[config.mk]
export PLATFORM = ihp-sg13g2
export DESIGN_NAME = ldl_solver
export DESIGN_NICKNAME = d
export VERILOG_FILES = /design/src/rtl/ldl_solver.sv
export SDC_FILE = /design/constraint.sdc
export NUM_CORES = 2
export LEC_CHECK = 0
export BUFFER_PORTS_ARGS = -buffer_cell sg13g2_buf_2
export CAP_MARGIN = 10
export CORE_MARGIN = 35
export CORE_UTILIZATION = 50
export CTS_BUF_LIST = sg13g2_buf_4 sg13g2_buf_8
export DETAILED_ROUTE_END_ITERATION = 7
export PLACE_DENSITY = 0.78
export SETUP_SLACK_MARGIN = 0.1
export SLEW_MARGIN = 20
export SYNTH_ARGS = -nofsm -noshare
export SYNTH_HDL_FRONTEND = slang
export SYNTH_SLANG_ARGS = --single-unit
[constraint.sdc]
create_clock -name clk -period 1.3 [get_ports clk]
set_input_delay 0.065 -clock clk [delete_from_list [all_inputs] [get_ports clk]]
set_output_delay 0.065 -clock clk [all_outputs]
set_load 0.02 [all_outputs]
[src/rtl/ldl_solver.sv]
// Solves R*x = b from an in-place LDL^T factorisation: forward substitution through
// unit-lower L, scaling by D, then back substitution through L^T, on shared ALU/divider.
module ldl_solver #(
  parameter int NUM_ROWS       = 4,
  parameter int WIDTH          = 32,
  parameter int ROW_ADDR_WIDTH = $clog2(NUM_ROWS),
  parameter int ROW_SIZE       = NUM_ROWS * WIDTH
) (
  input  logic                      clk,
  input  logic                      rst,
  input  logic                      start,
  input  logic [ROW_SIZE-1:0]       b_in,
  output logic                      finished,
  output logic [ROW_SIZE-1:0]       x_out,
  output logic [ROW_ADDR_WIDTH-1:0] row_addr,
  output logic                      row_addr_ready,
  input  logic                      row_valid,
  input  logic [ROW_SIZE-1:0]       row_out,
  output logic [ROW_ADDR_WIDTH-1:0] col_addr,
  output logic                      col_addr_ready,
  input  logic                      col_valid,
  input  logic [ROW_SIZE-1:0]       col_out,
  output logic [ROW_SIZE-1:0]       dot_product_a,
  output logic [ROW_SIZE-1:0]       dot_product_b,
  output logic [WIDTH-1:0]          dot_product_c,
  output logic [NUM_ROWS-1:0]       dot_product_enable,
  output logic                      dot_product_mode,
  input  logic                      vector_mult_alu_ready,
  input  logic                      dot_product_valid,
  input  logic [WIDTH-1:0]          dot_product_out,
  input  logic [ROW_SIZE-1:0]       d_out,
  output logic [WIDTH-1:0]          div_a,
  output logic [WIDTH-1:0]          div_b,
  output logic                      div_start,
  input  logic                      div_valid,
  input  logic [WIDTH-1:0]          div_out
);

  typedef enum logic [3:0] {
    IDLE,
    FWD_REQ,
    FWD_WAIT_ROW,
    FWD_ISSUE,
    FWD_WAIT_DOT,
    DIV_ISSUE,
    DIV_WAIT,
    BWD_REQ,
    BWD_WAIT_COL,
    BWD_ISSUE,
    BWD_WAIT_DOT,
    DONE
  } state_t;

  localparam logic [ROW_ADDR_WIDTH-1:0] LAST_IDX = ROW_ADDR_WIDTH'(NUM_ROWS - 1);

  state_t                    state_reg, state_next;
  logic [ROW_ADDR_WIDTH-1:0] idx_reg;
  logic [ROW_SIZE-1:0]       b_reg;
  logic [ROW_SIZE-1:0]       y_reg;
  logic [ROW_SIZE-1:0]       z_reg;
  logic [ROW_SIZE-1:0]       x_reg;
  logic [ROW_SIZE-1:0]       line_reg;
  logic                      finished_reg;

  logic [ROW_SIZE-1:0]       neg_y;
  logic [ROW_SIZE-1:0]       neg_x;
  logic [NUM_ROWS-1:0]       fwd_en;
  logic [NUM_ROWS-1:0]       bwd_en;
  logic [31:0]               sel_base;
  logic [WIDTH-1:0]          b_sel;
  logic [WIDTH-1:0]          y_sel;
  logic [WIDTH-1:0]          z_sel;
  logic [WIDTH-1:0]          d_sel;
  logic                      idx_last;
  logic                      idx_first;

  // Negation is a sign-bit flip; lane enables pick the strictly-lower (forward)
  // or strictly-upper (backward) part of the fetched row/column.
  genvar gi;
  generate
    for (gi = 0; gi < NUM_ROWS; gi++) begin : g_lane
      assign neg_y[gi*WIDTH +: WIDTH] = {~y_reg[gi*WIDTH + WIDTH - 1], y_reg[gi*WIDTH +: WIDTH-1]};
      assign neg_x[gi*WIDTH +: WIDTH] = {~x_reg[gi*WIDTH + WIDTH - 1], x_reg[gi*WIDTH +: WIDTH-1]};
      assign fwd_en[gi] = (ROW_ADDR_WIDTH'(gi) < idx_reg);
      assign bwd_en[gi] = (ROW_ADDR_WIDTH'(gi) > idx_reg);
    end
  endgenerate

  assign sel_base  = 32'(idx_reg) * 32'(WIDTH);
  assign b_sel     = b_reg[sel_base +: WIDTH];
  assign y_sel     = y_reg[sel_base +: WIDTH];
  assign z_sel     = z_reg[sel_base +: WIDTH];
  assign d_sel     = d_out[sel_base +: WIDTH];
  assign idx_last  = (idx_reg == LAST_IDX);
  assign idx_first = (idx_reg == '0);

  assign row_addr = idx_reg;
  assign col_addr = idx_reg;
  assign div_a    = y_sel;
  assign div_b    = d_sel;
  assign finished = finished_reg;
  assign x_out    = x_reg;

  always_ff @(posedge clk) begin
    if (!rst) begin
      state_reg <= IDLE;
    end else begin
      state_reg <= state_next;
    end
  end

  always_comb begin
    state_next         = state_reg;
    row_addr_ready     = 1'b0;
    col_addr_ready     = 1'b0;
    div_start          = 1'b0;
    dot_product_mode   = 1'b0;
    dot_product_a      = line_reg;
    dot_product_b      = neg_y;
    dot_product_c      = b_sel;
    dot_product_enable = fwd_en;

    case (state_reg)
      IDLE, DONE: begin
        if (start) state_next = FWD_REQ;
      end
      FWD_REQ: begin
        row_addr_ready = 1'b1;
        state_next     = FWD_WAIT_ROW;
      end
      FWD_WAIT_ROW: begin
        if (row_valid) state_next = FWD_ISSUE;
      end
      FWD_ISSUE: begin
        // The operation is offered only in a cycle the ALU can take it.
        if (vector_mult_alu_ready) begin
          dot_product_mode = 1'b1;
          state_next       = FWD_WAIT_DOT;
        end
      end
      FWD_WAIT_DOT: begin
        dot_product_mode = 1'b1;
        if (dot_product_valid) state_next = idx_last ? DIV_ISSUE : FWD_REQ;
      end
      DIV_ISSUE: begin
        div_start  = 1'b1;
        state_next = DIV_WAIT;
      end
      DIV_WAIT: begin
        if (div_valid) state_next = idx_last ? BWD_REQ : DIV_ISSUE;
      end
      BWD_REQ: begin
        col_addr_ready     = 1'b1;
        dot_product_b      = neg_x;
        dot_product_c      = z_sel;
        dot_product_enable = bwd_en;
        state_next         = BWD_WAIT_COL;
      end
      BWD_WAIT_COL: begin
        dot_product_b      = neg_x;
        dot_product_c      = z_sel;
        dot_product_enable = bwd_en;
        if (col_valid) state_next = BWD_ISSUE;
      end
      BWD_ISSUE: begin
        dot_product_b      = neg_x;
        dot_product_c      = z_sel;
        dot_product_enable = bwd_en;
        if (vector_mult_alu_ready) begin
          dot_product_mode = 1'b1;
          state_next       = BWD_WAIT_DOT;
        end
      end
      BWD_WAIT_DOT: begin
        dot_product_b      = neg_x;
        dot_product_c      = z_sel;
        dot_product_enable = bwd_en;
        dot_product_mode   = 1'b1;
        if (dot_product_valid) state_next = idx_first ? DONE : BWD_REQ;
      end
      default: state_next = IDLE;
    endcase
  end

  always_ff @(posedge clk) begin
    if (!rst) begin
      idx_reg      <= '0;
      b_reg        <= '0;
      y_reg        <= '0;
      z_reg        <= '0;
      x_reg        <= '0;
      line_reg     <= '0;
      finished_reg <= 1'b0;
    end else begin
      case (state_reg)
        IDLE, DONE: begin
          if (start) begin
            b_reg        <= b_in;
            idx_reg      <= '0;
            finished_reg <= 1'b0;
          end
        end
        FWD_WAIT_ROW: begin
          if (row_valid) line_reg <= row_out;
        end
        FWD_WAIT_DOT: begin
          if (dot_product_valid) begin
            y_reg[sel_base +: WIDTH] <= dot_product_out;
            idx_reg <= idx_last ? '0 : idx_reg + 1'b1;
          end
        end
        DIV_WAIT: begin
          // Index stays at the last row so the backward pass starts there.
          if (div_valid) begin
            z_reg[sel_base +: WIDTH] <= div_out;
            if (!idx_last) idx_reg <= idx_reg + 1'b1;
          end
        end
        BWD_WAIT_COL: begin
          if (col_valid) line_reg <= col_out;
        end
        BWD_WAIT_DOT: begin
          if (dot_product_valid) begin
            x_reg[sel_base +: WIDTH] <= dot_product_out;
            if (idx_first) finished_reg <= 1'b1;
            else           idx_reg      <= idx_reg - 1'b1;
          end
        end
        default: ;
      endcase
    end
  end

endmodule

-- After elaboration in Yosys (flattened, before gate mapping)
Index checks and enable logic that the tools add are counted.
- bits in registers: 647
- output and inout port bits: 493
- word-level logic and storage cells: 110
- add/sub/neg operators: 3
- order comparisons: 6
- equal/unequal tests: 23
- shifts and indexed selects: 7
- mux-type cells: 38
- bitwise logic cells: 8
- reduce and logical (&&, ||, !) cells: 17
- operator list (cell ; count):
    $shiftx 128x8->32 ; 4
    $bwmux 128 ; 3
    $mux 128 ; 3
    $pmux 128 s2 ; 1
    $shiftx 32x34->128 ; 2
    $shift 32x34->128 const A ; 1
    $pmux 4 s11 ; 1
    $mux 4 ; 10
    $neg 7->34 ; 1
    $mux 32 ; 1
    $ne 2x2->1 const B ; 11
    $eq 4x3->1 const B ; 4
    $eq 4x4->1 const B ; 4
    $mux 2 ; 8
    $eq 4x2->1 const B ; 2
    $not 1->1 ; 8
    $pmux 2 s4 ; 1
    $reduce_and 2->1 ; 4
    $reduce_and 8->1 ; 1
    $mux 1 ; 7
    $reduce_and 7->1 ; 1
    $reduce_or 2->1 ; 3
    $eq 4x1->1 const B ; 1
    $gt 2x2->1 const A ; 2
    15 further kinds ; 18

-- Logic depth before layout (Yosys ltp)
- depth after elaboration: 4
- gate-level depth with buffers: 11

-- Worst setup path after synthesis
OpenSTA, ideal clock, no wires.
- path kind: register to output
- start point: register idx_reg[0] (netlist: col_addr[0])
- end point: output dot_product_c[10]
- arrival: 1.201 ns
- required time: 1.235 ns
- slack: 0.034 ns
- cell stages (with the launch flop): 7
- cell sequence: dfrbpq_1 buf_2 buf_4 buf_8 buf_2 mux4_1 mux2_1
- cells in the longest elaborated chain, start to end: 2
- RTL lines (item ; line ; RTL):
    start, declared ; 57 ; logic [ROW_ADDR_WIDTH-1:0] idx_reg;
    start signal, assigned ; 209 ; idx_reg <= idx_last ? '0 : idx_reg + 1'b1;
    start signal, assigned ; 216 ; if (!idx_last) idx_reg <= idx_reg + 1'b1;
    start signal, assigned ; 226 ; else idx_reg <= idx_reg - 1'b1;
    $shiftx 128x8->32 (on tied branches) ; 90, 92 ;
    $mux 32 (*) ; 123 ; case (state_reg)
    end, declared ; 25 ; output logic [WIDTH-1:0] dot_product_c,
Every way passes the cells marked *; elsewhere a longest branch is shown, timed or not.

-- Worst setup path after layout
- start point: register state_reg[1]
- end point: output dot_product_b[126]
- cells in the longest elaborated chain, start to end: 3
- RTL lines (item ; line ; RTL):
    start, declared ; 56 ; state_t state_reg, state_next;
    start signal, assigned ; 108 ; state_reg <= state_next;
    $eq 4x4->1 / $eq 4x3->1 (equally long branches) ; 123 ;
    $reduce_or 4->1 (no source line) (*) ; n/a ;
    $mux 128 (*) ; 123 ;
    end, declared ; 24 ; output logic [ROW_SIZE-1:0] dot_product_b,
Marks and branches as above.

==> results.txt <==
----------------------------------------------------
[Run status]
  Result of the run ... finished with violations
  Violated checks ... fanout limit, setup timing

[Timing]
  Worst rel slew slack ... 0.876
  Final WS setup ... -0.389 ns
  Final setup fails ... 862
  Worst Tran Pin Value ... 0.311 ns
  Final critical-path required period ... 1.69 ns
  Final slew viol count ... 0
  Final critical-path share of the clock period ... 1.30
  Setup Total Neg Slack ... -144.44 ns
  Highest attainable clock frequency ... 0.592 GHz
  Max Clock Skew ... 0.0269 ns
  Hold Violations, Final ... 0
  Number of max-fanout violations in the final report ... 1
  Setup repair after global routing missed its margin ... yes

[CTS]
  Clock tree from TritonCTS ... done
  Clock Pin Slew Worst Setup and Hold Paths ... 0.04 ns
  Clock tree root driver cell ... sg13g2_buf_8
  CTS sink cnt ... 647
  H-tree lvl count ... 4
  Cts bufs inserted ... 99
  Clk buf depth ... 3
  Latest clock arrival within the worst-skew pair ... 0.41 ns

[Yosys]
  Largest family of logic cells by synthesized area ... multiplexers
  Number of warnings reported in the yosys synthesis log ... 1
  Portion of netlist area occupied by mux cells ... 0.231
  Flip-flop and latch count after synthesis ... 647
  Ranking of synthesized cells by instance count ... sg13g2_dfrbpq_1 (647), sg13g2_mux2_1 (549), sg13g2_a21oi_1 (265)
  Gate Count Post-Synth ... 3170
  Most common flop cell mapped by yosys ... sg13g2_dfrbpq_1
  Yosys top cell by area ... sg13g2_dfrbpq_1
  Fraction of the yosys area taken by sequential cells ... 0.492
  Dominant cells by area after synthesis ... sg13g2_dfrbpq_1 (49%), sg13g2_mux2_1 (15%), sg13g2_mux4_1 (7.6%), sg13g2_a21oi_1 (3.7%), sg13g2_and2_1 (3.7%)
  Xor and xnor fraction of the mapped netlist area ... 0
  Post-synthesis cell area ... 64400 µm²
  Syn_area_per_cell ... 20.3 µm²
  Most common cell in the netlist ... sg13g2_dfrbpq_1
  Number of distinct library cell variants in the gate-level netlist after synthesis ... 34
  Area share of and/or/nand/nor cells after synthesis ... 0.143
  Post-synthesis compound-gate area fraction ... 0.0625
  Area fraction of the dominant cell type after synthesis ... 0.492

[Die]
  Die outline area ... 184000 µm²
  Core footprint ... about 130000 µm²
  Num rows ... 94
  Height of the die ... 429 µm
  Count of boundary I/O pins ... 1077
  Initial cell density of the core ... 0.505
  Horizontal extent of the die ... 429 µm
  Taps Inserted ... 0

[Global routing]
  Wire length of the first global-routing pass ... 337000 µm
  Overall overflow remaining after global route ... 0
  Global router's overall resource usage ... 0.166
  Number of global-route vias before repair ... around 36000
  Antenna violations before repair ... 4
  Pin count of the biggest net entering global routing ... 17

[Worst setup path]
  Element type at the critical path end ... output pin
  Setup CP Type ... flip-flop to output pin
  Worst r2r src ... state_reg[1]
  Cell with the largest stage delay on the worst path ... sg13g2_dfrbpq_2
  CP Data Arrival Time ... 1.62 ns
  Setup slack of the worst register-to-register path ... -0.34 ns
  Cell with the most instances on the worst path ... sg13g2_buf_16
  Startpoint type of the worst setup path ... flip-flop
  Data required, critical path ... 1.24 ns
  Cells along the critical path ... buf_2 > and2_1 > nor2_2 > nor2_2 > buf_8 > buf_16 > buf_16 > buf_16 > buf_16 > mux2_1 > buf_8
  Largest stage delay on the critical path ... approximately 0.20 ns
  Worst-case reg-to-reg path depth ... 12
  Endpoint of the most critical register-to-register path ... dot_product_a[36]
  Critical path fanouts, max ... 7

[Route]
  Routed wire per std cell ... around 46 µm
  Overall via count from detail_route ... 38200
  Iteration count of the initial detailed-routing pass ... 5
  Remaining number of nets flagged by the antenna check after routing ... 0
  Initial drt markers ... 3792
  DR WL Metal3 ... 104000 µm
  Total Routed Length ... about 270000 µm
  DR DRC count ... 0
  Metal4 wire len ... 33200 µm
  Per-cell via count in the routed design ... around 6.6
  Metal2 wire length ... roughly 130000 µm

[Finish]
  Fillcell total ... 4121
  Area growth from synthesis to layout ... 55.1%
  Ratio of cells with drive above 1 in the final layout ... 0.322
  Final Util ... 0.783
  Final nets ... 6342
  Summed area of non-filler cells in the final layout ... approximately 100000 µm²

[Hold path]
  Min-delay worst type ... input port to flip-flop
  Worst hold path endpoint ... x_out[85]
  Worst min-delay path startpoint ... rst
  Depth of the worst hold-timing path ... 3

[Power]
  Lkg Pwr ... 2900 nW
  VDD IR max ... 21.9 mV
  Ratio of total power to cell area ... between 700 and 800 nW/µm²

[Placed design]
  Hpwl dp ... 171000 µm
  Placer's final routability congestion estimate ... between 0.6 and 0.7
  Count of buffers inserted at the top-level ports ... 1076
  Placement-stage cell area ... 81100 µm²

[Flow run]
  Max-cap violations ... 0

----------------------------------------------------
how the worst max path moves through the flow:
| stage | to | slack (ns) | from | depth (start not counted) |
|---|---|---|---|---|
| finish | dot_product_b[126] | -0.39 | state_reg[1] | 11 |
| global route | dot_product_b[75] | -0.52 | state_reg[1] | 10 |
| CTS | dot_product_b[41] | -0.37 | state_reg[1] | 10 |
| detailed placement | dot_product_a[11] | -0.26 | state_reg[1] | 11 |
| global placement | dot_product_b[77] | -0.21 | state_reg[1] | 9 |
| floorplan | dot_product_c[10] | 0.03 | col_addr[0] | 6 |
cells by family (layout without fill, tap and decap cells):
| group | Yosys count | count (layout) |
|---|---|---|
| and+or+nand+nor | 1069 | 1069 |
| muxes | 677 | 677 |
| DFF | 647 | 647 |
| AOI/OAI and AO/OA | 441 | 441 |
| buffers and inverters | 335 | 2293 |
| other | 1 | 648 |
cell type report:
cell class                      instances  area, µm²  area share
Sequential cell                       647      31700       0.318
Timing Repair Buffer                 2167      31600       0.316
Multi-Input combinational cell       2187      29100       0.291
Tie cell                              647       4700      0.0470
Clock buffer                          113       2670      0.0267
Inverter                                9       56.2    0.000564
Clock inverter                          4       34.5    0.000345
Antenna cell                            1       5.44   0.0000545
cell usage in the layout (no fill, tap or decap), drive strengths merged:
master,count
nand2,268
or4,3
o21ai,169
nor2,145
a21oi,265
a21o,1
a22oi,4
or3,2
and2,261
mux2,549
nor3,143
mux4,128
tiehi,647
nand4,1
nor4,3
antennanp,1
dlygate4sd3,439
nand3,6
and3,2
dfrbpq,647
nor2b,135
buf,1841
a221oi,2
nand2b,100
inv,13
per-stage QoR:
stage | power [mW] | setup WS (ns) | hold WS [ns] | instances
2_1_floorplan | 46.5 | 0.0344 | 0.171 | 3816
3_3_place_gp | 53.8 | -0.209 | 0.237 | 5088
3_5_place_dp | 54.3 | -0.264 | 0.237 | 5094
4_1_cts | 72.7 | -0.374 | 0.0156 | 5709
5_1_grt | 81.3 | -0.521 | 0.00163 | 5775
6_report | 79.4 | -0.389 | 0.0727 | 5775
routing by layer:
layer,part of all wire,GRT usage
Metal2,0.48,0.415
Metal3,0.39,0.241
Metal4,0.12,0.0276
Metal5,0.0035,0.00140
critical path, delay by kind of cell, from the launching register on:
kind / cells / cell delay (ns)
buffers and inverters: 7 / 0.60
flip-flops: 1 / 0.20
multiplexers: 1 / 0.18
AND/OR/NAND/NOR: 3 / 0.25
what timing repair did:
| item | CTS | global route |
|---|---|---|
| setup buffers | 61 | 63 |
| hold buffers | 437 | 2 |
| pin swaps | 71 | 80 |
| hold endpoints to repair | 623 | 1 |
| endpoints found under the setup margin | 879 | 883 |
| gates resized for setup | 499 | 300 |
power by group:
| part | internal (mW) | total (mW) | switching (mW) |
|---|---|---|---|
| registers | 31.0 | 32.4 | 1.46 |
| clock network | 6.42 | 12.2 | 5.75 |
| logic | 19.6 | 34.8 | 15.2 |
Note: power is estimated with default switching activity, not from simulation.
